Note: the PDK is modified. The flow below ran on ASAP7 with modified .lib files, in which the cells' delays, pin capacitances and power were randomly rescaled. The results are therefore not those of the original ASAP7. The other PDK files (.lef, .gds, wire RC) are unchanged.

--- src/rtl/bpsk_pkg.sv ---
// Shared definitions for the BPSK burst path: scheduler states, default burst
// geometry and a counter-width helper.
package bpsk_pkg;

  typedef enum logic [1:0] {
    IDLE,
    PREAMBLE,
    DATA,
    GUARD
  } sched_state_t;

  localparam int DEF_CYC_PER_SYM  = 64;
  localparam int DEF_PREAMBLE_LEN = 8;
  localparam int DEF_FRAME_LEN    = 32;
  localparam int DEF_GUARD_LEN    = 2;

  // Bits needed to count 0..n-1, never less than one.
  function automatic int cnt_width(input int n);
    return (n <= 2) ? 1 : $clog2(n);
  endfunction

  function automatic int max3(input int a, input int b, input int c);
    int m;
    m = (a > b) ? a : b;
    return (m > c) ? m : c;
  endfunction

endpackage

--- src/rtl/bpsk_symbol_scheduler_timer.sv ---
// Cycle-within-symbol counter. The flags describe the cycle that follows the
// coming clock edge, so the scheduler can register its outputs one step ahead.
module symbol_timer
  import bpsk_pkg::*;
#(
  parameter int CYC_PER_SYM = DEF_CYC_PER_SYM
) (
  input  logic clk_sig,
  input  logic rst,
  input  logic clear,
  input  logic run,
  output logic sym_first,
  output logic sym_last
);

  localparam int CYC_W = cnt_width(CYC_PER_SYM);
  localparam logic [CYC_W-1:0] CYC_LAST = CYC_W'(CYC_PER_SYM - 1);

  logic [CYC_W-1:0] cyc_reg;
  logic [CYC_W-1:0] cyc_next;

  always_comb begin
    cyc_next = cyc_reg;
    if (clear) begin
      cyc_next = '0;
    end else if (run) begin
      cyc_next = (cyc_reg == CYC_LAST) ? '0 : cyc_reg + CYC_W'(1);
    end
  end

  always_ff @(posedge clk_sig) begin
    if (rst) begin
      cyc_reg <= '0;
    end else begin
      cyc_reg <= cyc_next;
    end
  end

  assign sym_first = (cyc_next == '0);
  assign sym_last  = (cyc_next == CYC_LAST);

endmodule

--- src/rtl/bpsk_symbol_scheduler.sv ---
// Burst sequencer for the BPSK carrier: preamble, data pulled from the bit
// source, then a carrier-off guard. Every control output is a flop.
module bpsk_symbol_scheduler
  import bpsk_pkg::*;
#(
  parameter int CYC_PER_SYM  = DEF_CYC_PER_SYM,
  parameter int PREAMBLE_LEN = DEF_PREAMBLE_LEN,
  parameter int FRAME_LEN    = DEF_FRAME_LEN,
  parameter int GUARD_LEN    = DEF_GUARD_LEN
) (
  input  logic clk_sig,
  input  logic rst,
  input  logic start,
  input  logic bit_data,
  input  logic bit_valid,
  output logic bit_ready,
  output logic carrier_en,
  output logic phase_rst,
  output logic phase_inv,
  output logic sym_strobe,
  output logic busy,
  output logic frame_done,
  output logic underrun
);

  localparam int SYM_W = cnt_width(max3(PREAMBLE_LEN, FRAME_LEN, GUARD_LEN));
  localparam logic [SYM_W-1:0] PRE_LAST   = SYM_W'(PREAMBLE_LEN - 1);
  localparam logic [SYM_W-1:0] DATA_LAST  = SYM_W'(FRAME_LEN - 1);
  localparam logic [SYM_W-1:0] GUARD_LAST = SYM_W'(GUARD_LEN - 1);

  sched_state_t     state_reg;
  logic [SYM_W-1:0] sym_reg;
  logic sym_first, sym_last, start_accept;
  logic bit_ready_reg, carrier_en_reg, phase_rst_reg, phase_inv_reg;
  logic sym_strobe_reg, busy_reg, frame_done_reg, underrun_reg;

  assign start_accept = (state_reg == IDLE) && start;

  symbol_timer #(
    .CYC_PER_SYM(CYC_PER_SYM)
  ) u_timer (
    .clk_sig  (clk_sig),
    .rst      (rst),
    .clear    (start_accept),
    .run      (state_reg != IDLE),
    .sym_first(sym_first),
    .sym_last (sym_last)
  );

  always_ff @(posedge clk_sig) begin
    if (rst) begin
      state_reg      <= IDLE;
      sym_reg        <= '0;
      bit_ready_reg  <= 1'b0;
      carrier_en_reg <= 1'b0;
      phase_rst_reg  <= 1'b0;
      phase_inv_reg  <= 1'b0;
      sym_strobe_reg <= 1'b0;
      busy_reg       <= 1'b0;
      frame_done_reg <= 1'b0;
      underrun_reg   <= 1'b0;
    end else begin
      bit_ready_reg  <= 1'b0;
      phase_rst_reg  <= 1'b0;
      sym_strobe_reg <= 1'b0;
      frame_done_reg <= 1'b0;
      // The bit source had its one chance this cycle; a miss is sticky.
      if (bit_ready_reg && !bit_valid) begin
        underrun_reg <= 1'b1;
      end
      case (state_reg)
        IDLE: begin
          if (start) begin
            state_reg      <= PREAMBLE;
            sym_reg        <= '0;
            underrun_reg   <= 1'b0;
            phase_rst_reg  <= 1'b1;
            carrier_en_reg <= 1'b1;
            busy_reg       <= 1'b1;
            sym_strobe_reg <= 1'b1;
            phase_inv_reg  <= 1'b0;
          end
        end
        PREAMBLE: begin
          if (sym_first) begin
            sym_strobe_reg <= 1'b1;
            if (sym_reg == PRE_LAST) begin
              state_reg     <= DATA;
              sym_reg       <= '0;
              phase_inv_reg <= bit_valid & bit_data;
            end else begin
              sym_reg       <= sym_reg + SYM_W'(1);
              phase_inv_reg <= ~sym_reg[0];
            end
          end else if (sym_last && sym_reg == PRE_LAST) begin
            bit_ready_reg <= 1'b1;
          end
        end
        DATA: begin
          if (sym_first) begin
            if (sym_reg == DATA_LAST) begin
              sym_reg        <= '0;
              phase_inv_reg  <= 1'b0;
              carrier_en_reg <= 1'b0;
              if (GUARD_LEN == 0) begin
                state_reg      <= IDLE;
                busy_reg       <= 1'b0;
                frame_done_reg <= 1'b1;
              end else begin
                state_reg <= GUARD;
              end
            end else begin
              sym_reg        <= sym_reg + SYM_W'(1);
              phase_inv_reg  <= bit_valid & bit_data;
              sym_strobe_reg <= 1'b1;
            end
          end else if (sym_last && sym_reg != DATA_LAST) begin
            bit_ready_reg <= 1'b1;
          end
        end
        GUARD: begin
          if (sym_first) begin
            if (sym_reg == GUARD_LAST) begin
              state_reg      <= IDLE;
              sym_reg        <= '0;
              busy_reg       <= 1'b0;
              frame_done_reg <= 1'b1;
            end else begin
              sym_reg <= sym_reg + SYM_W'(1);
            end
          end
        end
        default: state_reg <= IDLE;
      endcase
    end
  end

  assign bit_ready  = bit_ready_reg;
  assign carrier_en = carrier_en_reg;
  assign phase_rst  = phase_rst_reg;
  assign phase_inv  = phase_inv_reg;
  assign sym_strobe = sym_strobe_reg;
  assign busy       = busy_reg;
  assign frame_done = frame_done_reg;
  assign underrun   = underrun_reg;

endmodule

--- config.mk ---
export PLATFORM = asap7
export DESIGN_NAME = bpsk_symbol_scheduler
export DESIGN_NICKNAME = d
export VERILOG_FILES = /design/src/rtl/bpsk_pkg.sv /design/src/rtl/bpsk_symbol_scheduler_timer.sv /design/src/rtl/bpsk_symbol_scheduler.sv
export SDC_FILE = /design/constraint.sdc
export NUM_CORES = 1
export LEC_CHECK = 0
export ABC_CLOCK_PERIOD_IN_PS = 390
export CORE_MARGIN = 2
export CORE_UTILIZATION = 56
export CORNER = WC
export DETAILED_ROUTE_END_ITERATION = 12
export DONT_BUFFER_PORTS = 1
export PLACE_DENSITY = 0.71
export SLEW_MARGIN = 20
export SYNTH_ARGS = -nofsm -noshare
export SYNTH_HDL_FRONTEND = slang
export SYNTH_SLANG_ARGS = --single-unit
export WC_NLDM_LIB_FILES = /design/modified/asap7sc7p5t_AO_RVT_SS_nldm_211120.lib /design/modified/asap7sc7p5t_INVBUF_RVT_SS_nldm_220122.lib /design/modified/asap7sc7p5t_OA_RVT_SS_nldm_211120.lib /design/modified/asap7sc7p5t_SIMPLE_RVT_SS_nldm_211120.lib /design/modified/asap7sc7p5t_SEQ_RVT_SS_nldm_220123.lib
--- constraint.sdc ---
# times in ps, capacitances in fF
create_clock -name clk_sig -period 390 [get_ports clk_sig]
set_clock_uncertainty 15 [all_clocks]
set_input_delay 78 -clock clk_sig [delete_from_list [all_inputs] [get_ports clk_sig]]
set_output_delay 78 -clock clk_sig [all_outputs]
set_load 5 [all_outputs]
--- asap7_excerpts/config.mk ---
# Some lines of asap7/config.mk
# The design's config.mk overrides what is set with ?=.
export DONT_USE_CELLS          = *x1p*_ASAP7* *xp*_ASAP7*
export DONT_USE_CELLS          += SDF* ICG*
export IO_PLACER_H             ?= M4
export IO_PLACER_V             ?= M5
export MIN_ROUTING_LAYER       ?= M2
export MIN_CLK_ROUTING_LAYER   ?= M4
export MAX_ROUTING_LAYER       ?= M7
--- asap7_excerpts/tech.lef ---
# Some lines of asap7/lef/asap7_tech_1x_201209.lef
LAYER M2
  TYPE ROUTING ;
  DIRECTION HORIZONTAL ;
  WIDTH 0.018 ;
  PITCH 0.045 0.036 ;
END M2
LAYER M3
  TYPE ROUTING ;
  DIRECTION VERTICAL ;
  PITCH 0.036 ;
  WIDTH 0.018 ;
END M3
LAYER M4
  TYPE ROUTING ;
  DIRECTION HORIZONTAL ;
  PITCH 0.048 ;
  WIDTH 0.024 ;
END M4
LAYER M5
  TYPE ROUTING ;
  DIRECTION VERTICAL ;
  PITCH 0.048 ;
  WIDTH 0.024 ;
END M5
LAYER M6
  TYPE ROUTING ;
  DIRECTION HORIZONTAL ;
  PITCH 0.064 ;
  WIDTH 0.032 ;
END M6
LAYER M7
  TYPE ROUTING ;
  DIRECTION VERTICAL ;
  PITCH 0.064 ;
  WIDTH 0.032 ;
  TYPE ROUTING ;
  DIRECTION VERTICAL ;
END M7
# Some lines of asap7/lef/asap7sc7p5t_28_R_1x_220121a.lef
SITE asap7sc7p5t
  CLASS CORE ;
  SIZE 0.054 BY 0.270 ;
END asap7sc7p5t
--- asap7_excerpts/setRC.tcl ---
# Some lines of asap7/setRC.tcl
# Resistance in kohm and capacitance in fF, per um of wire. Final timing uses extracted values instead.
set_layer_rc -layer M2 -resistance 4.62311E-02 -capacitance 1.84542E-01
set_layer_rc -layer M3 -resistance 3.63251E-02 -capacitance 1.53955E-01
set_layer_rc -layer M4 -resistance 2.03083E-02 -capacitance 1.89434E-01
set_layer_rc -layer M5 -resistance 1.93005E-02 -capacitance 1.71593E-01
set_layer_rc -layer M6 -resistance 1.18619E-02 -capacitance 1.76146E-01
set_layer_rc -layer M7 -resistance 1.25311E-02 -capacitance 1.47030E-01
set_wire_rc -signal -resistance 3.23151E-02 -capacitance 1.73323E-01
set_wire_rc -clock -resistance 5.13971E-02 -capacitance 1.44549E-01
--- asap7_excerpts/modified/cells.lib ---
/* modified .lib (not the original values) */
/* An excerpt, not the whole library; the values are the modified ones that the flow read. It holds,
   for a selection of cell families, the type with the most instances after synthesis. Some cells of
   the worst setup path after synthesis are included. Delay tables are given for some arcs of that
   path, cut to the rows and columns near its slews and loads. Of an arc's conditions, only those
   that set its delay on the path are kept. Further tables are examples, with their first few index
   points only. All files have the units and conditions of the first. Everything else is left out.
   */
/* /design/modified/asap7sc7p5t_AO_RVT_SS_nldm_211120.lib (modified) */
library (asap7sc7p5t_AO_RVT_SS_nldm_211120) {
  delay_model : table_lookup;
  capacitive_load_unit (1,ff);
  leakage_power_unit : "1pW";
  time_unit : "1ps";
  voltage_unit : "1V";
  input_threshold_pct_fall : 50;
  input_threshold_pct_rise : 50;
  nom_voltage : 0.63;
  output_threshold_pct_fall : 50;
  output_threshold_pct_rise : 50;
  slew_lower_threshold_pct_fall : 10;
  slew_lower_threshold_pct_rise : 10;
  slew_upper_threshold_pct_fall : 90;
  slew_upper_threshold_pct_rise : 90;
  lu_table_template (delay_template_7x7_x1) {
    variable_1 : input_net_transition;
    variable_2 : total_output_net_capacitance;
  }
  power_lut_template (power_template_7x7_x1) {
    variable_1 : input_transition_time;
    variable_2 : total_output_net_capacitance;
  }
  cell (AO21x1_ASAP7_75t_R) {
    area : 0.08748;
    leakage_power () {
      value : 1531.75;
    }
    pin (Y) {
      direction : output;
      function : "(A1 * A2) + (B)";
      internal_power () {
        related_pin : "B";
        when : "(!A1 * !A2)";
        rise_power (power_template_7x7_x1) {
          index_1 ("5, 10");
          index_2 ("0.72, 1.44");
          values ( \
            "0.0421094, 0.0434908", \
            "0.0408896, 0.0423244" \
          );
        }
      }
    }
    pin (A1) {
      direction : input;
      capacitance : 0.499071;
    }
    pin (A2) {
      direction : input;
      capacitance : 0.512404;
    }
    pin (B) {
      direction : input;
      capacitance : 0.513267;
    }
  }
  cell (AO32x1_ASAP7_75t_R) {
    area : 0.11664;
    pin (Y) {
      direction : output;
      function : "(A1 * A2 * A3) + (B1 * B2)";
      timing () {
        related_pin : "B1";
        timing_sense : positive_unate;
        timing_type : combinational;
        when : "(A1 * A2 * !A3 * B2)";
        cell_fall (delay_template_7x7_x1) {
          index_1 ("10, 20, 40, 80");
          index_2 ("0.72, 1.44");
          values ( \
            "34.0032, 38.1103", \
            "36.0887, 40.2045", \
            "40.9147, 45.0161", \
            "49.6346, 53.8568" \
          );
        }
      }
    }
    pin (A1) {
      direction : input;
      capacitance : 0.452969;
    }
    pin (A2) {
      direction : input;
      capacitance : 0.371368;
    }
    pin (A3) {
      direction : input;
      capacitance : 0.418219;
    }
    pin (B1) {
      direction : input;
      capacitance : 0.40293;
    }
    pin (B2) {
      direction : input;
      capacitance : 0.361901;
    }
  }
}
/* /design/modified/asap7sc7p5t_INVBUF_RVT_SS_nldm_220122.lib (modified) */
library (asap7sc7p5t_INVBUF_RVT_SS_nldm_211120) {
  lu_table_template (delay_template_7x7_x1) {
    variable_1 : input_net_transition;
    variable_2 : total_output_net_capacitance;
  }
  cell (BUFx6f_ASAP7_75t_R) {
    area : 0.1458;
    leakage_power () {
      value : 3338.05;
    }
    pin (Y) {
      direction : output;
      function : "A";
      timing () {
        related_pin : "A";
        timing_sense : positive_unate;
        timing_type : combinational;
        cell_rise (delay_template_7x7_x1) {
          index_1 ("20, 40, 80, 160");
          index_2 ("2.88, 5.76, 11.52");
          values ( \
            "15.1324, 17.311, 21.1759", \
            "18.954, 21.1187, 25.0393", \
            "24.3387, 26.6162, 30.5924", \
            "31.93, 34.3931, 38.4898" \
          );
        }
      }
    }
    pin (A) {
      direction : input;
      capacitance : 1.16401;
    }
  }
  cell (INVx1_ASAP7_75t_R) {
    area : 0.04374;
    leakage_power () {
      value : 700.086;
    }
    pin (Y) {
      direction : output;
      function : "!A";
      timing () {
        related_pin : "A";
        timing_sense : negative_unate;
        timing_type : combinational;
        cell_rise (delay_template_7x7_x1) {
          index_1 ("5, 10, 20");
          index_2 ("0.72, 1.44, 2.88");
          values ( \
            "8.74371, 12.8685, 21.0133", \
            "10.3008, 14.4541, 22.6082", \
            "13.3848, 17.6253, 25.7977" \
          );
        }
      }
    }
    pin (A) {
      direction : input;
      capacitance : 0.590341;
    }
  }
}
/* /design/modified/asap7sc7p5t_OA_RVT_SS_nldm_211120.lib (modified) */
library (asap7sc7p5t_OA_RVT_SS_nldm_211120) {
  lu_table_template (delay_template_7x7_x1) {
    variable_1 : input_net_transition;
    variable_2 : total_output_net_capacitance;
  }
  cell (OA211x2_ASAP7_75t_R) {
    area : 0.11664;
    leakage_power () {
      value : 1997.8;
    }
    pin (Y) {
      direction : output;
      function : "(A1 * B * C) + (A2 * B * C)";
      timing () {
        related_pin : "A2";
        timing_sense : positive_unate;
        timing_type : combinational;
        cell_fall (delay_template_7x7_x1) {
          index_1 ("10, 20, 40");
          index_2 ("1.44, 2.88, 5.76");
          values ( \
            "32.0042, 35.9182, 42.1098", \
            "33.5698, 37.4746, 43.6942", \
            "37.2798, 41.1843, 47.3946" \
          );
        }
      }
    }
    pin (A1) {
      direction : input;
      capacitance : 0.592799;
    }
    pin (A2) {
      direction : input;
      capacitance : 0.630638;
    }
    pin (B) {
      direction : input;
      capacitance : 0.478074;
    }
    pin (C) {
      direction : input;
      capacitance : 0.491454;
    }
  }
}
/* /design/modified/asap7sc7p5t_SIMPLE_RVT_SS_nldm_211120.lib (modified) */
library (asap7sc7p5t_SIMPLE_RVT_SS_nldm_211120) {
  lu_table_template (delay_template_7x7_x1) {
    variable_1 : input_net_transition;
    variable_2 : total_output_net_capacitance;
  }
  power_lut_template (power_template_7x7_x1) {
    variable_1 : input_transition_time;
    variable_2 : total_output_net_capacitance;
  }
  cell (AND2x2_ASAP7_75t_R) {
    area : 0.08748;
    leakage_power () {
      value : 1784.18;
    }
    pin (Y) {
      direction : output;
      function : "(A * B)";
      timing () {
        related_pin : "A";
        timing_sense : positive_unate;
        timing_type : combinational;
        cell_rise (delay_template_7x7_x1) {
          index_1 ("5, 10");
          index_2 ("1.44, 2.88, 5.76");
          values ( \
            "16.4323, 19.7272, 25.5304", \
            "17.2604, 20.5536, 26.3609" \
          );
        }
      }
    }
    pin (A) {
      direction : input;
      capacitance : 0.519095;
    }
    pin (B) {
      direction : input;
      capacitance : 0.56885;
    }
  }
  cell (NAND2x1_ASAP7_75t_R) {
    area : 0.08748;
    leakage_power () {
      value : 611.94;
    }
    pin (Y) {
      direction : output;
      function : "(!A) + (!B)";
      timing () {
        related_pin : "A";
        timing_sense : negative_unate;
        timing_type : combinational;
        cell_rise (delay_template_7x7_x1) {
          index_1 ("5, 10, 20");
          index_2 ("0.72, 1.44");
          values ( \
            "9.96349, 13.1228", \
            "11.0579, 14.2443", \
            "13.4127, 16.5797" \
          );
        }
      }
    }
    pin (A) {
      direction : input;
      capacitance : 1.08213;
    }
    pin (B) {
      direction : input;
      capacitance : 1.0816;
    }
  }
  cell (NOR2x1_ASAP7_75t_R) {
    area : 0.08748;
    leakage_power () {
      value : 1663.61;
    }
    pin (Y) {
      direction : output;
      function : "(!A * !B)";
      timing () {
        related_pin : "A";
        timing_sense : negative_unate;
        timing_type : combinational;
        cell_rise (delay_template_7x7_x1) {
          index_1 ("5, 10");
          index_2 ("0.72, 1.44, 2.88");
          values ( \
            "9.34295, 12.4585, 18.6216", \
            "10.4365, 13.5751, 19.7636" \
          );
        }
      }
    }
    pin (A) {
      direction : input;
      capacitance : 1.28808;
    }
    pin (B) {
      direction : input;
      capacitance : 1.30925;
    }
  }
  cell (OR3x1_ASAP7_75t_R) {
    area : 0.08748;
    leakage_power () {
      value : 1369.98;
    }
    pin (Y) {
      direction : output;
      function : "(A) + (B) + (C)";
      internal_power () {
        related_pin : "C";
        rise_power (power_template_7x7_x1) {
          index_1 ("5, 10");
          index_2 ("0.72, 1.44, 2.88");
          values ( \
            "0.0559111, 0.0579165, 0.0594983", \
            "0.0547935, 0.0567996, 0.0584878" \
          );
        }
      }
    }
    pin (A) {
      direction : input;
      capacitance : 0.79631;
    }
    pin (B) {
      direction : input;
      capacitance : 0.740809;
    }
    pin (C) {
      direction : input;
      capacitance : 0.741565;
    }
  }
  cell (OR4x2_ASAP7_75t_R) {
    area : 0.11664;
    pin (Y) {
      direction : output;
      function : "(A) + (B) + (C) + (D)";
      timing () {
        related_pin : "D";
        timing_sense : positive_unate;
        timing_type : combinational;
        cell_fall (delay_template_7x7_x1) {
          index_1 ("5, 10, 20");
          index_2 ("1.44, 2.88");
          values ( \
            "50.7786, 56.0524", \
            "51.5693, 56.8547", \
            "52.9036, 58.1841" \
          );
        }
      }
    }
    pin (A) {
      direction : input;
      capacitance : 0.800987;
    }
    pin (B) {
      direction : input;
      capacitance : 0.736264;
    }
    pin (C) {
      direction : input;
      capacitance : 0.732824;
    }
    pin (D) {
      direction : input;
      capacitance : 0.758763;
    }
  }
  cell (XNOR2x2_ASAP7_75t_R) {
    area : 0.16038;
    leakage_power () {
      value : 2558.37;
    }
    pin (Y) {
      direction : output;
      function : "(A * B) + (!A * !B)";
      timing () {
        related_pin : "B";
        timing_sense : negative_unate;
        timing_type : combinational;
        when : "!A";
        cell_fall (delay_template_7x7_x1) {
          index_1 ("10, 20");
          index_2 ("1.44, 2.88, 5.76");
          values ( \
            "34.4057, 38.0518, 43.9217", \
            "36.3685, 40.0072, 45.8859" \
          );
        }
      }
    }
    pin (A) {
      direction : input;
      capacitance : 0.884147;
    }
    pin (B) {
      direction : input;
      capacitance : 0.841615;
    }
  }
}
/* /design/modified/asap7sc7p5t_SEQ_RVT_SS_nldm_220123.lib (modified) */
library (asap7sc7p5t_SEQ_RVT_SS_nldm_220123) {
  lu_table_template (delay_template_7x7) {
    variable_1 : input_net_transition;
    variable_2 : total_output_net_capacitance;
  }
  power_lut_template (passive_power_template_7x1) {
    variable_1 : input_transition_time;
  }
  cell (DFFHQNx1_ASAP7_75t_R) {
    area : 0.2916;
    leakage_power () {
      value : 4061.23;
    }
    pin (QN) {
      direction : output;
      function : "IQN";
      timing () {
        related_pin : "CLK";
        timing_sense : non_unate;
        timing_type : rising_edge;
        cell_rise (delay_template_7x7) {
          index_1 ("5, 10, 20");
          index_2 ("2.88, 5.76");
          values ( \
            "73.9088, 91.4311", \
            "75.4092, 92.9285", \
            "78.4558, 95.982" \
          );
        }
      }
    }
    pin (CLK) {
      direction : input;
      capacitance : 0.437705;
      internal_power () {
        when : "(!D * !QN)";
        fall_power (passive_power_template_7x1) {
          index_1 ("5, 10, 20");
          values ( \
            "0.221138, 0.220108, 0.2181" \
          );
        }
      }
    }
    pin (D) {
      direction : input;
      capacitance : 0.514231;
    }
    ff (IQN,IQNN) {
      clocked_on : "CLK";
      next_state : "!D";
    }
  }
}
Results with the modified .lib:
---- Yosys cells after proc, flatten, opt, wreduce, memory -nomap -nowiden ----
Cells that the tools add are included.
cells by class
  $add $sub $neg .......................... 2
  eq/ne operators ......................... 16
  mux-type cells .......................... 46
  bitwise operators ....................... 5
  reductions and logical operators ........ 18
operator list
  operator               number
  $mux W5                7
  $mux W1                22
  $pmux W5 S4            1
  $mux W6                3
  $reduce_and A4 Y1      4
  $mux W2                7
  $ne A2 B2 Y1 const B   7
  $eq A6 B6 Y1 const B   2
  $pmux W2 S4            1
  $reduce_and A7 Y1      1
  $add A6 B1 Y6 const B  1
  $logic_not A6 Y1       1
  $pmux W1 S2            3
  $pmux W1 S3            2
  $reduce_bool A2 Y1     3
  $add A5 B1 Y5 const B  1
  $eq A5 B1 Y1 const B   1
  $eq A5 B3 Y1 const B   1
  $eq A5 B5 Y1 const B   1
  $ne A5 B5 Y1 const B   1
  $eq A2 B2 Y1 const B   2
  $logic_and A1 B1 Y1    4
  $not A1 Y1             4
  $reduce_bool A3 Y1     1
  6 further kinds        6
word-level totals
  register bits after elaboration ......... 21
  output and inout bits ................... 8
  word-level logic and storage cells ...... 98

---- Longest topological paths before layout ----
  depth in word-level cells ............... 9
  depth in mapped cells ................... 7
  gate-level depth less buffers ........... 4

---- Cells and area by module ----
A second synthesis with hierarchy kept.
unflattened totals
  cell total of the unflattened synthesis .. 135
  area, all modules ....................... 17.175 sq um
by module, submodules not included
  module                 times used  cells an instance  area an instance (sq um)
  bpsk_symbol_scheduler  1           104                12.845
  symbol_timer           1           31                 4.330

---- Least setup slack after synthesis ----
No wires, ideal clock.
  kind .................................... flip-flop to flip-flop
  start point ............................. reg state_reg[1]
  end point ............................... reg phase_inv_reg (netlist: phase_inv)
  arrival ................................. 258.7 ps
  required time ........................... 367.5 ps
  setup slack ............................. 108.8 ps
  stages on the path, launching flop included .. 6
  path buffers ............................ 1
  clock period less this slack ............ 281.2 ps
  path through ............................ DFFHQNx1 BUFx6f XNOR2x2 OR4x2 AO32x1 OA211x2
between the ends
  cells in the longest elaborated chain, start to end .. 6
  elaborated cells between the ends (all ways) .. 14
  those cells by class .................... 5 x eq/ne; 3 x mux; 6 x reduce/logical
RTL lines
  element                                                 line                                                                                   text
  start, declared                                         bpsk_symbol_scheduler.sv:31                                                            sched_state_t state_reg;
  start signal, assigned                                  bpsk_symbol_scheduler.sv:52                                                            state_reg <= IDLE;
  start signal, assigned                                  bpsk_symbol_scheduler.sv:74                                                            state_reg <= PREAMBLE;
  start signal, assigned                                  bpsk_symbol_scheduler.sv:88                                                            state_reg <= DATA;
  $reduce_bool A2 Y1 or $logic_not A2 Y1 (tied branches)  bpsk_symbol_scheduler.sv:45, bpsk_symbol_scheduler.sv:37, bpsk_symbol_scheduler.sv:71
  $mux W6 or $logic_and A1 B1 Y1 (tied branches)          bpsk_symbol_scheduler_timer.sv:26, bpsk_symbol_scheduler.sv:37
  $mux W6                                                 bpsk_symbol_scheduler_timer.sv:24                                                      if (clear) begin
  $logic_not A6 Y1                                        bpsk_symbol_scheduler_timer.sv:39                                                      assign sym_first = (cyc_next == '0);
  $ne A2 B2 Y1 (no line)                                  --
  $reduce_and A4 Y1 (no line)                             --
  end signal, assigned                                    bpsk_symbol_scheduler.sv:90                                                            phase_inv_reg <= bit_valid & bit_data;
  end signal, assigned                                    bpsk_symbol_scheduler.sv:93                                                            phase_inv_reg <= ~sym_reg[0];
  end signal, assigned                                    bpsk_symbol_scheduler.sv:114                                                           phase_inv_reg <= bit_valid & bit_data;
  end, declared                                           bpsk_symbol_scheduler.sv:34                                                            logic bit_ready_reg, carrier_en_reg, phase_rst_reg, phase_inv_reg;
Parallel ways exist; a longest one is shown, timed or not.
A chain may end at the register's enable or synchronous reset.

---- Final worst setup path ----
  start point ............................. reg state_reg[0]
  end point ............................... reg busy_reg (netlist: busy)
between the ends
  cells in the longest elaborated chain, start to end .. 6
  elaborated cells between the ends (all ways) .. 13
  those cells by class .................... 4 x eq/ne; 3 x mux; 6 x reduce/logical
RTL lines
  element                                                 line                                                                                   text
  $reduce_bool A2 Y1 or $logic_not A2 Y1 (tied branches)  bpsk_symbol_scheduler.sv:45, bpsk_symbol_scheduler.sv:37, bpsk_symbol_scheduler.sv:71
  $mux W6 or $logic_and A1 B1 Y1 (tied branches)          bpsk_symbol_scheduler_timer.sv:26, bpsk_symbol_scheduler.sv:37
  $mux W6                                                 bpsk_symbol_scheduler_timer.sv:24
  $logic_not A6 Y1                                        bpsk_symbol_scheduler_timer.sv:39
  $ne A2 B2 Y1 (no line)                                  --
  $reduce_and A4 Y1 (no line)                             --
  end signal, assigned                                    bpsk_symbol_scheduler.sv:59                                                            busy_reg <= 1'b0;
  end signal, assigned                                    bpsk_symbol_scheduler.sv:79                                                            busy_reg <= 1'b1;
  end signal, assigned                                    bpsk_symbol_scheduler.sv:107                                                           busy_reg <= 1'b0;
  end, declared                                           bpsk_symbol_scheduler.sv:35                                                            logic sym_strobe_reg, busy_reg, frame_done_reg, underrun_reg;
Parallel ways exist; a longest one is shown, timed or not.

---- Cells and area after synthesis, for the excerpt's cell types ----
cells by type
  cell type                      number  area (sq um)
  DFFHQNx1                       21      6.124
  INVx1                          19      0.831
  OR3x1                          11      0.962
  AO21x1                         10      0.875
  AND2x2                         7       0.612
  NOR2x1                         7       0.612
  NAND2x1                        6       0.525
  BUFx6f                         4       0.583
  OA211x2                        4       0.467
  AO32x1                         2       0.233
  OR4x2                          2       0.233
  XNOR2x2                        1       0.160
  types not in the excerpt (24)  50      6.678
  total                          144     18.896

---- Worst setup path after synthesis, arc by arc ----
No wires, ideal clock.
launch
  kind .................................... flip-flop to flip-flop
  clock arrival at the launching flip-flop .. 0.0 ps
arc by arc
  cell type  arc      transitions  input slew (ps)  load capacitance (fF)  cell delay (ps)  arrival at the output (ps)
  DFFHQNx1   CLK->QN  rise->rise   0.0              4.11                   79.9             79.9
  BUFx6f     A->Y     rise->rise   62.4             6.84                   24.9             104.8
  XNOR2x2    B->Y     rise->fall   13.9             1.49                   35.3             140.1
  OR4x2      D->Y     fall->fall   12.5             1.65                   52.7             192.8
  AO32x1     B1->Y    fall->fall   21.1             0.63                   35.8             228.6
  OA211x2    A2->Y    fall->fall   13.9             0.51                   30.1             258.7
at the end point
  arrival ................................. 258.7 ps
  required time ........................... 367.5 ps
  setup slack ............................. 108.8 ps

Results with the modified .lib:
==> key figures <==
Global route
  – Global route hottest layer: M2
  – Vias in the first global route: 1110
  – First-pass GRT wire length: 524 um
  – Gr ovfl total: 0
  – GR Util M3: 7.28%
  – Global Route M4 Usage: 2.20%
  – Largest net degree at the start of global routing: 13
  – Total track usage: 4.17%
  – M2 Use GR: 9.30%

Synthesis
  – Asr flop ratio synth: 0%
  – Synthesized area: 18.9 sq um
  – Synthesized net count: 149
  – Synth top cells by count: DFFHQNx1, INVx1, OR3x1
  – Synth area leaders: DFFHQNx1, OR3x1, AO21x1
  – Avg Cell Area, Syn: 0.131 sq um
  – Yosys warning total: 1
  – Leading area contributor after synthesis: DFFHQNx1
  – Synth Register Bits: 21
  – Gate Count Post-Synth: 144
  – Synth top area share: 32.4%
  – Dominant synthesized flop cell: DFFHQNx1
  – Top-count cell post-synth: DFFHQNx1
  – Sequential-to-total area share from yosys stat: 32.4%
  – Synth cell types: 36

Power and ir drop
  – Pwr Total: 76.1 uW
  – Pwr per Cell Area: 3960 nW/um^2
  – Max VDD drop: 0.00229 V
  – LEAKAGE: 0.211 uW

Critical path
  – Worst path depth: 5
  – Slowest stage delay, CP: 105 ps
  – CP top delay family: flip-flops
  – Crit Path Max Fanout: 8
  – CP cell instances: BUFx2 > OR2x2 > OR5x1 > AO21x1 > AO21x1
  – Worst-case reg-to-reg path depth: 5
  – R2R setup slack: 80 ps
  – Crit start category: flip-flop
  – Worst setup path end: busy$_SDFFE_PP0P_
  – WP data arrival: 332 ps
  – CP max stage cell: DFFHQNx1
  – Critical path's most frequent cell: AO21x1
  – Buf/Inv on CP: 1
  – R2r endpoint: busy$_SDFFE_PP0P_
  – Origin of the worst setup path: state_reg[0]$_SDFFE_PP0P_
  – CP Data Required Time: 412 ps
  – Setup crit end kind: flip-flop
  – Critical path class: flip-flop to flip-flop
  – Worst R2R Start: state_reg[0]$_SDFFE_PP0P_

Place
  – IO Port Bufs: 0
  – GPL Wtd Cong: 0.512
  – Placed Area: 18.9 sq um
  – DPL Wire Length: 251 um
  – DP Cell Count: 176

Route
  – DRT iter0 DRCs: 44
  – Vias: 1236
  – DR WL/cell: 1.76 um
  – Vias per cell: 6.87
  – Wl on M2: 124 um
  – Antenna Violating Nets Remaining: 0
  – Routed wl M3: 140 um
  – Drc violations: 0
  – Post-Route WL: 316 um
  – Number of detailed-route iterations in the first pass: 3
  – M4 Wirelength: 41 um

Die
  – Die width: 9.81 um
  – Site Rows: 20
  – IO Count: 13
  – Die footprint: 96.2 sq um
  – Die height: 9.81 um
  – Initial Util: 61.1%
  – Core footprint: 30.9 sq um

Clock tree
  – Root buf cell: BUFx2
  – Clk slew on worst S/H paths: 33 ps
  – Max H-tree Level: 1
  – Post-CTS Resized: 0
  – Hold buffers post-CTS: 0
  – Clk sinks: 21
  – TritonCTS Buffers: 3
  – CTS tree: built
  – Clock buffer depth: 2
  – Postcts setup bufs: 0
  – Worst skew pair latency: 41 ps

Finish
  – Final instance area: 19.2 sq um
  – # fillers: 156
  – Area growth from synthesis to layout: 1.70%
  – Share of layout cells above drive strength 1: 25.0%
  – Final core utilization: 62.2%
  – Multi-input gate area: 10.6 sq um
  – Register Area: 6.12 sq um
  – Number of diodes: 0
  – Final #Nets: 146
  – Fin cells: 180
  – Max FFs per register: 6

Timing
  – Setup TNS Final: 0 ps
  – Worst-Margin Slew: 99.5 ps
  – Final min period: 310 ps
  – Highest Clock Rate: 3.22 GHz
  – Final hold vios: 0
  – Final setup fails: 0
  – Max-slew violations: 0
  – RSZ-0062 raised after global routing: false
  – Final period utilization: 79.6%
  – Rel. slew slack: 68.9%

Outcome
  – Status: completed

Hold path
  – HP Class: input port to flip-flop
  – Hold_sp: rst

Run
  – Max Cap Violations: 0
[power breakdown]
group / switching, uW / internal (uW)
clock: 15.0 / 6.90
combinational: 16.6 / 7.35
sequential: 3.35 / 26.7
[stage by stage]
stage | hold WS, ps | setup WS [ps]
detailed placement | 56.7 | 83.4
CTS | 7.66 | 80.2
floorplan | 64.3 | 109
global route | 4.88 | 68.2
global placement | 56.6 | 87.9
finish | 7.69 | 79.7
[placed cells by master (no fill, tap or decap), types with 4 or more instances in the layout]
master    instances
BUFx2             7
NAND2x1           6
INVx1            19
NOR2x1            7
OA211x2           4
AO21x1           10
AND3x1            6
OR3x1            11
AND2x2            7
DFFHQNx1         21
AOI21x1           6
[kinds of logic after synthesis]
family,Yosys count,synth area share (%)
flip-flops,21,32.4
XOR/XNOR,2,1.70
AND/OR/NAND/NOR,55,28.3
buffers and inverters,30,11.6
AO/OA/AOI/OAI,36,26.0
[worst min path at each step]
stage                     slack, ps  depth (start not counted)                             to
final                             8                          1  u_timer.cyc_reg[2]$_SDFF_PP0_
after global routing              5                          1  u_timer.cyc_reg[2]$_SDFF_PP0_
after CTS                         8                          1  u_timer.cyc_reg[2]$_SDFF_PP0_
after detailed placement         57                          1  u_timer.cyc_reg[2]$_SDFF_PP0_
after global placement           57                          1  u_timer.cyc_reg[2]$_SDFF_PP0_
after floorplan                  64                          3  u_timer.cyc_reg[3]$_SDFF_PP0_
[metal layers]
layer  vias to the layer above  part of all wire [%]
M4                           7                    13
M6                           0                     0
M1                         499                     -
M2                         654                    39
M3                          76                    44
M7                           -                     0
M5                           0                   2.8
[layout make-up]
type	count	share of cell area, %
clock buffers	4	1.52
inverters	19	4.32
multi-input cells	93	55.1
flip-flops and latches	21	31.9
well taps	40	6.07
repair buffers	3	1.14
No activity file was read; power rests on OpenSTA's default activity.
